<file path="src/rtl/micro_pkg.sv">
// Shared encodings for the microcode sequencer.
// Next-state select values carried in each microword.
package micro_pkg;

  typedef enum logic [2:0] {
    NS_DISPATCH = 3'b000,
    NS_INC      = 3'b001,
    NS_JMP      = 3'b010,
    NS_FETCH    = 3'b011,
    NS_CJMP     = 3'b100,
    NS_CALL     = 3'b101,
    NS_RET      = 3'b110,
    NS_WAIT     = 3'b111
  } ns_e;

endpackage

</file>
<file path="src/rtl/micro_stack.sv">
// LIFO return-address stack for the micro-sequencer.
// Contents are not reset; only the occupancy count is.
module micro_stack #(
  parameter int AW = 6,
  parameter int SD = 4,
  parameter int DW = $clog2(SD+1)
) (
  input  logic          clk,
  input  logic          rst,
  input  logic          push,
  input  logic          pop,
  input  logic [AW-1:0] din,
  output logic [AW-1:0] dout,
  output logic          full,
  output logic          empty,
  output logic [DW-1:0] depth
);

  localparam int IW = $clog2(SD);

  logic [AW-1:0] mem_q [SD];
  logic [AW-1:0] mem_d [SD];
  logic [DW-1:0] cnt_q, cnt_d;
  logic [IW-1:0] wr_idx, rd_idx;

  assign wr_idx = IW'(cnt_q);
  assign rd_idx = IW'(cnt_q - DW'(1));
  assign full   = (cnt_q == DW'(SD));
  assign empty  = (cnt_q == '0);
  assign depth  = cnt_q;
  assign dout   = mem_q[rd_idx];

  always_comb begin
    mem_d = mem_q;
    cnt_d = cnt_q;
    if (push && !full) begin
      mem_d[wr_idx] = din;
      cnt_d = cnt_q + DW'(1);
    end else if (pop && !empty) begin
      cnt_d = cnt_q - DW'(1);
    end
  end

  always_ff @(posedge clk) begin
    if (rst) cnt_q <= '0;
    else     cnt_q <= cnt_d;
  end

  always_ff @(posedge clk) begin
    mem_q <= mem_d;
  end

endmodule

</file>
<file path="src/rtl/micro_sequencer.sv">
// Microprogram sequencer: next-address select, call/return
// stack, and memory-wait with timeout trap.
module micro_sequencer
  import micro_pkg::*;
#(
  parameter int            AW        = 6,
  parameter int            SD        = 4,
  parameter int            WAIT_MAX  = 15,
  parameter logic [AW-1:0] TRAP_ADDR = '1
) (
  input  logic                     clk,
  input  logic                     rst,
  input  logic                     clk_en,
  input  logic [2:0]               ns,
  input  logic [AW-1:0]            cr_addr,
  input  logic [AW-1:0]            enc_addr,
  input  logic                     cond,
  input  logic                     inv,
  input  logic                     mfc,
  output logic [AW-1:0]            upc,
  output logic [$clog2(SD+1)-1:0]  depth,
  output logic                     waiting,
  output logic                     ovf,
  output logic                     unf,
  output logic                     tmo
);

  localparam int DW = $clog2(SD+1);
  localparam int CW = $clog2(WAIT_MAX+1);

  logic [AW-1:0] upc_q, upc_d, inc, top;
  logic [CW-1:0] cnt_q, cnt_d;
  logic          ovf_q, ovf_d;
  logic          unf_q, unf_d;
  logic          tmo_q, tmo_d;
  logic          push_req, pop_req;
  logic          full, empty;
  logic          t, m;
  ns_e           sel;

  assign sel = ns_e'(ns);
  assign t   = cond ^ inv;
  assign m   = mfc ^ inv;
  assign inc = upc_q + AW'(1);

  always_comb begin
    upc_d    = upc_q;
    cnt_d    = cnt_q;
    ovf_d    = ovf_q;
    unf_d    = unf_q;
    tmo_d    = tmo_q;
    push_req = 1'b0;
    pop_req  = 1'b0;
    if (clk_en) begin
      cnt_d = '0;
      unique case (sel)
        NS_DISPATCH: upc_d = enc_addr;
        NS_INC:      upc_d = inc;
        NS_JMP:      upc_d = cr_addr;
        NS_FETCH:    upc_d = '0;
        NS_CJMP:     upc_d = t ? cr_addr : inc;
        NS_CALL: begin
          upc_d    = cr_addr;
          push_req = ~full;
          if (full) ovf_d = 1'b1;
        end
        NS_RET: begin
          pop_req = ~empty;
          if (empty) begin
            upc_d = '0;
            unf_d = 1'b1;
          end else begin
            upc_d = top;
          end
        end
        NS_WAIT: begin
          if (m) begin
            upc_d = inc;
          end else if (cnt_q == CW'(WAIT_MAX-1)) begin
            upc_d = TRAP_ADDR;
            tmo_d = 1'b1;
          end else begin
            cnt_d = cnt_q + CW'(1);
          end
        end
      endcase
    end
  end

  always_ff @(posedge clk) begin
    if (rst) begin
      upc_q <= '0;
      cnt_q <= '0;
      ovf_q <= 1'b0;
      unf_q <= 1'b0;
      tmo_q <= 1'b0;
    end else begin
      upc_q <= upc_d;
      cnt_q <= cnt_d;
      ovf_q <= ovf_d;
      unf_q <= unf_d;
      tmo_q <= tmo_d;
    end
  end

  micro_stack #(
    .AW(AW),
    .SD(SD),
    .DW(DW)
  ) u_stack (
    .clk  (clk),
    .rst  (rst),
    .push (push_req & ~rst),
    .pop  (pop_req & ~rst),
    .din  (inc),
    .dout (top),
    .full (full),
    .empty(empty),
    .depth(depth)
  );

  assign upc     = upc_q;
  assign waiting = (sel == NS_WAIT) & ~m;
  assign ovf     = ovf_q;
  assign unf     = unf_q;
  assign tmo     = tmo_q;

endmodule

</file>
<file path="config.mk">
export PLATFORM = asap7
export DESIGN_NAME = micro_sequencer
export DESIGN_NICKNAME = d
export VERILOG_FILES = /design/src/rtl/micro_pkg.sv /design/src/rtl/micro_stack.sv /design/src/rtl/micro_sequencer.sv
export SDC_FILE = /design/constraint.sdc
export NUM_CORES = 1
export LEC_CHECK = 0
export BUFFER_PORTS_ARGS = -buffer_cell BUFx2_ASAP7_75t_R
export CELL_PAD_IN_SITES_DETAIL_PLACEMENT = 1
export CELL_PAD_IN_SITES_GLOBAL_PLACEMENT = 1
export CORE_MARGIN = 1
export CORE_UTILIZATION = 41
export CORNER = TC
export CTS_CLUSTER_SIZE = 12
export DETAILED_ROUTE_END_ITERATION = 12
export PLACE_DENSITY = 0.89
export REMOVE_ABC_BUFFERS = 1
export SYNTH_ARGS = -nofsm -noshare
export SYNTH_HDL_FRONTEND = slang
export SYNTH_SLANG_ARGS = --single-unit
</file>
<file path="constraint.sdc">
# times in ps, capacitances in fF
create_clock -name clk -period 220 [get_ports clk]
set_input_delay 22 -clock clk [delete_from_list [all_inputs] [get_ports clk]]
set_output_delay 22 -clock clk [all_outputs]
set_load 5 [all_outputs]
</file>
==> results of run 1 <==
[cell usage in the layout, fill, tap and decap left out, types with 3 or more instances in the layout]
cell type / Yosys / layout
BUFx3: 4 / 50
DFFHQNx1: 40 / 40
BUFx2: 6 / 35
NAND2x1: 30 / 30
AO21x1: 26 / 26
OA21x2: 22 / 22
INVx1: 22 / 21
OA211x2: 14 / 14
BUFx6f: 1 / 10
OAI21x1: 9 / 9
AND3x1: 8 / 8
AND2x2: 8 / 8
NOR2x1: 8 / 8
XNOR2x2: 7 / 7
OR2x2: 8 / 7
OR3x1: 6 / 6
AND4x1: 4 / 4
OR4x1: 3 / 3
XOR2x2: 3 / 3
AO222x2: 3 / 3
AO221x1: 3 / 3
[power by group through the flow]
| stage | combinational (mW) | sequential (mW) | clock (mW) |
|---|---|---|---|
| floorplan | 0.0750 | 0.263 | 0 |
| global placement | 0.116 | 0.262 | 0 |
| detailed placement | 0.117 | 0.262 | 0 |
| CTS | 0.120 | 0.252 | 0.144 |
| global route | 0.127 | 0.253 | 0.150 |
| finish | 0.122 | 0.252 | 0.142 |
[area by class of cell]
type / instances / area share, %
clock buffers: 8 / 2.14
inverters: 25 / 2.94
multi-input cells: 172 / 43.1
flip-flops and latches: 40 / 28.0
well taps: 64 / 4.49
repair buffers: 90 / 19.3
[logic make-up after synthesis]
kind of cell	count (synthesis)	share of synthesized area, %
simple gates	82	23.9
compound gates	80	27.2
flops	40	37.0
buf+inv	37	6.93
xor+xnor	10	5.08
[critical path, delay by kind of cell (launching register included)]
| family | cells | cell delay, ps |
|---|---|---|
| simple gates | 1 | 11 |
| compound gates | 4 | 129 |
| buf+inv | 1 | 36 |
| flops | 1 | 70 |
[sequential cells by signal (all words and copies together) (netlist names)]
name and count:
unf 1, tmo 1, u_stack.depth 3, cnt_q 4
u_stack.mem_q 24, ovf 1, upc 6
[metal layers]
metal	vias to the layer above	global-route usage (%)
M4	16	2.58
M1	1033	-
M2	1432	17.6
M5	0	1.53
M6	0	0
M3	125	19.0
M7	-	0
[metrics by stage]
| step | setup WS [ps] | hold slack (ps) |
|---|---|---|
| floorplan | -101 | 16.9 |
| global placement | -20.5 | 53.2 |
| detailed placement | -24.1 | 57.6 |
| CTS | -23.6 | 6.99 |
| global route | -32.9 | 3.79 |
| finish | -27.4 | 7.54 |
[timing repair]
item,in CTS,in global routing
setup buffers,3,1
endpoints found under the setup margin,21,20
endpoints found under the hold margin,2,0
pin swaps,2,4
hold buffers,1,0
resized for setup,10,9
[how the worst min path moves through the flow]
stage | from | to | slack [ps] | depth (start not counted)
after floorplan | rst | ovf | 17 | 1
after global placement | ovf | ovf | 53 | 1
after detailed placement | ovf | ovf | 58 | 1
after CTS | rst | tmo | 7 | 4
after global routing | rst | tmo | 4 | 4
final | rst | tmo | 8 | 4
==> flow_metrics.py, run 1 <==
metrics = {
    "timing": {
        "tns_ps": -241,
        "setup_viol": 14,
        "post-route-min-period_ps": 247,
        "max_freq_mhz": 4040,
        "worst_pin_slew_ps": 49.0,
        "finalCritPeriodShare_pct": 112,
        "hold_viol": 0,
        "worst_slack_ps": -27.4,
        "drv_slew": 0,
        "slew_headroom_pct": 84.7,
        "skew_ps": 5.38,
        "rsz0062_at_grt": "yes",
    },
    "critical_path": {
        "crit_path_frequent_cell": "OA211x2",
        "cp-end-kind": "flop",
        "path_max_fanout": 11,
        "ff2ff_setup_slack_ps": -27,
        "cp.arrival_ps": 302,
        "worst_path_max_delay_cell": "DFFHQNx1",
        "crit_end": "upc[1]",
        "rr_endpoint": "upc[1]",
        "reg2regPathDepth": 6,
        "critical_path_class": "reg2reg",
        "r2r_start": "u_stack.depth[1]",
        "cp.required_ps": 275,
        "start_kind": "flop",
        "crit_start": "u_stack.depth[1]",
        "crit_path_max_incr_delay_ps": 70,
        "cp_cell_sequence": "BUFx3, NAND2x1, OA211x2, AO21x1, AO222x2, OA211x2",
    },
    "floorplanning": {
        "die_w_um": 10.8,
        "start_util_pct": 41.8,
        "fp.dieH_um": 10.8,
        "dieArea_um2": 116,
        "core.rowCount": 32,
        "coreArea_um2": 75.6,
        "io_pins": 34,
    },
    "routing": {
        "vias": 2606,
        "dr.pass1.iters": 4,
        "drc": 0,
        "wirelength_m2_um": 289,
        "drt_iter0_drc": 71,
        "top_layer_used": "M5",
        "wl_per_cell_um": 1.93,
        "wl_m3_um": 407,
        "m4_length_um": 59,
        "ant_nets": 0,
        "finalWirelength_um": 769,
        "avgViaCountPerCell": 6.53,
    },
    "synthesis": {
        "yosysTopAreaCellShare_pct": 37.0,
        "syn_area_per_cell_um2": 0.127,
        "synth_most_common_cell": "DFFHQNx1",
        "yosys-top-cells-area": "DFFHQNx1, NAND2x1, AO21x1",
        "syn-instance-count": 249,
        "synth.distinct_cells": 32,
        "synth_area_um2": 31.6,
        "ys_ff_latch": 40,
        "ys_top_cells_by_count": "DFFHQNx1, NAND2x1, AO21x1",
        "synth_largest_area_cell": "DFFHQNx1",
        "synth_ff_type": "DFFHQNx1",
        "synth-warning-count": 1,
        "async_reset_ff_share_pct": 0,
        "seq_area_frac_synth_pct": 37.0,
    },
    "power": {
        "total_power_uw": 516,
        "peakVddDrop_mv": 3.01,
        "comb_power_share_pct": 23.6,
        "power.density_nw_per_um2": 12400,
        "power_switching_uw": 141,
        "leakage_nw": 44.5,
        "p_sw_share_pct": 27.2,
        "p_clk_share_pct": 27.6,
        "internal_power_uw": 375,
        "p_seq_share_pct": 48.8,
    },
    "final_layout": {
        "final_area_um2": 41.6,
        "area_growth_pct": 31.8,
        "stdcell_count": 399,
        "fillers": 563,
        "layout-drive-gt1-share_pct": 51.0,
        "fin_nets": 355,
        "diodes": 0,
        "final_util_pct": 55.0,
        "regArea_um2": 11.7,
        "multiInputGateArea_um2": 17.9,
    },
    "global_routing": {
        "grt_pass1_vias": 2577,
        "grt_max_degree": 15,
        "grt_first_pass_wirelength_mm": 1.22,
        "track_usage_pct": 8.49,
        "grt-ovfl-total": 0,
    },
    "job": {
        "drv_cap": 0,
    },
    "placement": {
        "dp.cells": 386,
        "portBuffers": 33,
        "place_area_um2": 39.6,
        "gp_congestion": 0.565,
        "place_hpwl_um": 597,
    },
    "clock_tree": {
        "clkSinkCount": 40,
        "cts_tree": "built",
        "cts_buffer_depth": 2,
        "cts_inserted_buffers": 5,
        "cts_root_buffer": "BUFx2",
        "h-tree-depth": 2,
        "insertion_delay_ps": 56,
        "cts.clk_slew.worst_paths_ps": 37,
    },
    "min_path": {
        "hold_class": "in2reg",
    },
    "status": {
        "outcome": "complete, but fails checks",
        "violations": "negative setup slack",
    },
}
Note: power is estimated with default switching activity, not from simulation.
==> run 2: changes to the inputs <==
- HOLD_SLACK_MARGIN: not set -> 15.0
- SETUP_SLACK_MARGIN: not set -> 20.0
==> run 2 against run 1 <==
Against the previous run:
- the flow still finishes with violations (negative setup slack)
- power rose by 4.6%
- cell count grew 4.3%
- clock power barely moved
- sequential power barely moved
- first-iteration DRC count is 2.8% higher
==> flow_metrics.py, run 2 (same netlist as run 1, synthesis figures left out) <==
metrics = {
    "global_routing": {
        "grt_pass1_vias": 2765,
        "grt-ovfl-total": 0,
        "track_usage_pct": 9.95,
        "grt_first_pass_wirelength_mm": 1.40,
        "grt_max_degree": 15,
    },
    "timing": {
        "drv_slew": 0,
        "post-route-min-period_ps": 253,
        "worst_pin_slew_ps": 53.9,
        "hold_viol": 0,
        "rsz0062_at_grt": "yes",
        "skew_ps": 5.01,
        "max_freq_mhz": 3950,
        "finalCritPeriodShare_pct": 115,
        "slew_headroom_pct": 83.2,
        "setup_viol": 23,
        "worst_slack_ps": -33.0,
    },
    "critical_path": {
        "start_kind": "flop",
        "reg2regPathDepth": 6,
        "crit_family": "simple AND/OR/NAND/NOR gates",
        "cp_cell_sequence": "BUFx3, NAND3x2, AND4x2, AND5x1, OAI21x1, OA211x2",
        "r2r_start": "u_stack.depth[1]",
        "path_max_fanout": 3,
        "rr_endpoint": "u_stack.depth[1]",
        "cp.arrival_ps": 312,
        "ff2ff_setup_slack_ps": -33,
        "path_buf_inv": 1,
        "worst_path_max_delay_cell": "DFFHQNx1",
        "crit_path_max_incr_delay_ps": 69,
        "critical_path_class": "reg2reg",
        "cp-end-kind": "flop",
        "cp.required_ps": 279,
    },
    "routing": {
        "ant_nets": 0,
        "dr.pass1.iters": 4,
        "drt_iter0_drc": 73,
        "avgViaCountPerCell": 6.65,
        "vias": 2767,
        "wl_per_cell_um": 2.24,
        "finalWirelength_um": 933,
        "drc": 0,
    },
    "final_layout": {
        "fin_nets": 372,
        "area_growth_pct": 39.6,
        "diodes": 0,
        "final_cell_mix": "BUFx3, DFFHQNx1, BUFx2",
        "layout-drive-gt1-share_pct": 56.3,
        "stdcell_count": 416,
        "regMostFlops": "u_stack.mem_q",
        "largest_reg_flops": 24,
        "final_common_cell": "BUFx3",
    },
    "power": {
        "leakage_nw": 49.1,
        "peakVddDrop_mv": 3.99,
        "total_power_uw": 539,
        "power.density_nw_per_um2": 12200,
    },
    "clock_tree": {
        "cts_buffer_depth": 2,
        "cts_inserted_buffers": 5,
        "clkSinkCount": 40,
        "cts_root_buffer": "BUFx2",
        "cts.clk_slew.worst_paths_ps": 38,
        "insertion_delay_ps": 58,
        "cts_tree": "built",
        "h-tree-depth": 2,
    },
    "placement": {
        "place_hpwl_um": 597,
        "gp_congestion": 0.565,
        "dp.cells": 386,
        "portBuffers": 33,
    },
    "min_path": {
        "hold_class": "in2reg",
        "hold_path_end": "upc[2]",
        "hp-start": "cr_addr[2]",
        "holdPathStages": 3,
    },
    "job": {
        "drv_cap": 0,
    },
    "floorplanning": {
        "io_pins": 34,
        "coreArea_um2": 75.6,
        "fp.dieH_um": 10.8,
        "die_w_um": 10.8,
        "start_util_pct": 41.8,
        "core.rowCount": 32,
        "dieArea_um2": 116,
    },
    "status": {
        "outcome": "complete, but fails checks",
        "violations": "negative setup slack",
    },
}
run 2: worst max-delay path by stage:
stage,start,endpoint,slack [ps],cells past startpoint
after floorplan,u_stack.depth[1],u_stack.depth[1],-101,5
after global placement,u_stack.depth[1],upc[1],-20,6
after detailed placement,u_stack.depth[1],u_stack.depth[1],-24,6
after CTS,u_stack.depth[1],u_stack.depth[1],-25,6
after global routing,u_stack.depth[1],u_stack.depth[1],-36,6
final,u_stack.depth[1],u_stack.depth[1],-33,6
run 2: per-stage QoR:
step                      worst slack, ps  hold slack [ps]  util [%]  setup TNS, ps  area, um^2
after floorplan                      -101             16.9         -          -1841        30.5
after global placement              -20.5             53.2      52.4           -173        39.6
after detailed placement            -24.1             57.6      52.4           -272        39.6
after CTS                           -25.3             18.8      56.9           -213        43.0
after global routing                -35.5             16.1      58.3           -432        44.1
final                               -33.0             18.0      58.3           -352        44.1
run 2: per-layer routing:
layer	vias up	routed length (um)	GRT usage [%]	part of all wire [%]
M3	181	514	22.4	55
M1	1067	-	-	-
M6	0	0	0	0
M2	1498	310	20.1	33
M7	-	0	0	0
M4	21	85	3.01	9.1
M5	0	23	2.24	2.5
run 2: area by class of cell:
| class | count | area, um^2 |
|---|---|---|
| fill | 560 | 31.5 |
| multi-input combinational | 173 | 18.3 |
| sequential | 40 | 11.7 |
| timing repair buffer | 106 | 9.91 |
| tap | 64 | 1.87 |
| inverter | 25 | 1.39 |
| clock buffer | 8 | 0.889 |
run 2: worst min-delay path, delay by kind of cell:
family	cells	cell delay [ps]
buffers and inverters	1	15
AOI/OAI and AO/OA	2	56
run 2: power by group:
group          total (mW)  internal (mW)  switching, mW
Combinational       0.141         0.0807         0.0603
Sequential          0.254          0.238         0.0159
Clock               0.144         0.0692         0.0752
Total               0.539          0.388          0.151
run 2: repair_timing:
item | 4_1_cts | 5_1_grt
setup endpoints to repair | 38 | 42
gates resized for setup | 34 | 17
hold endpoints to repair | 3 | 2
hold buffers | 3 | 2
cloned | 1 | 0
pin swaps | 10 | 13
setup buffers | 12 | 4
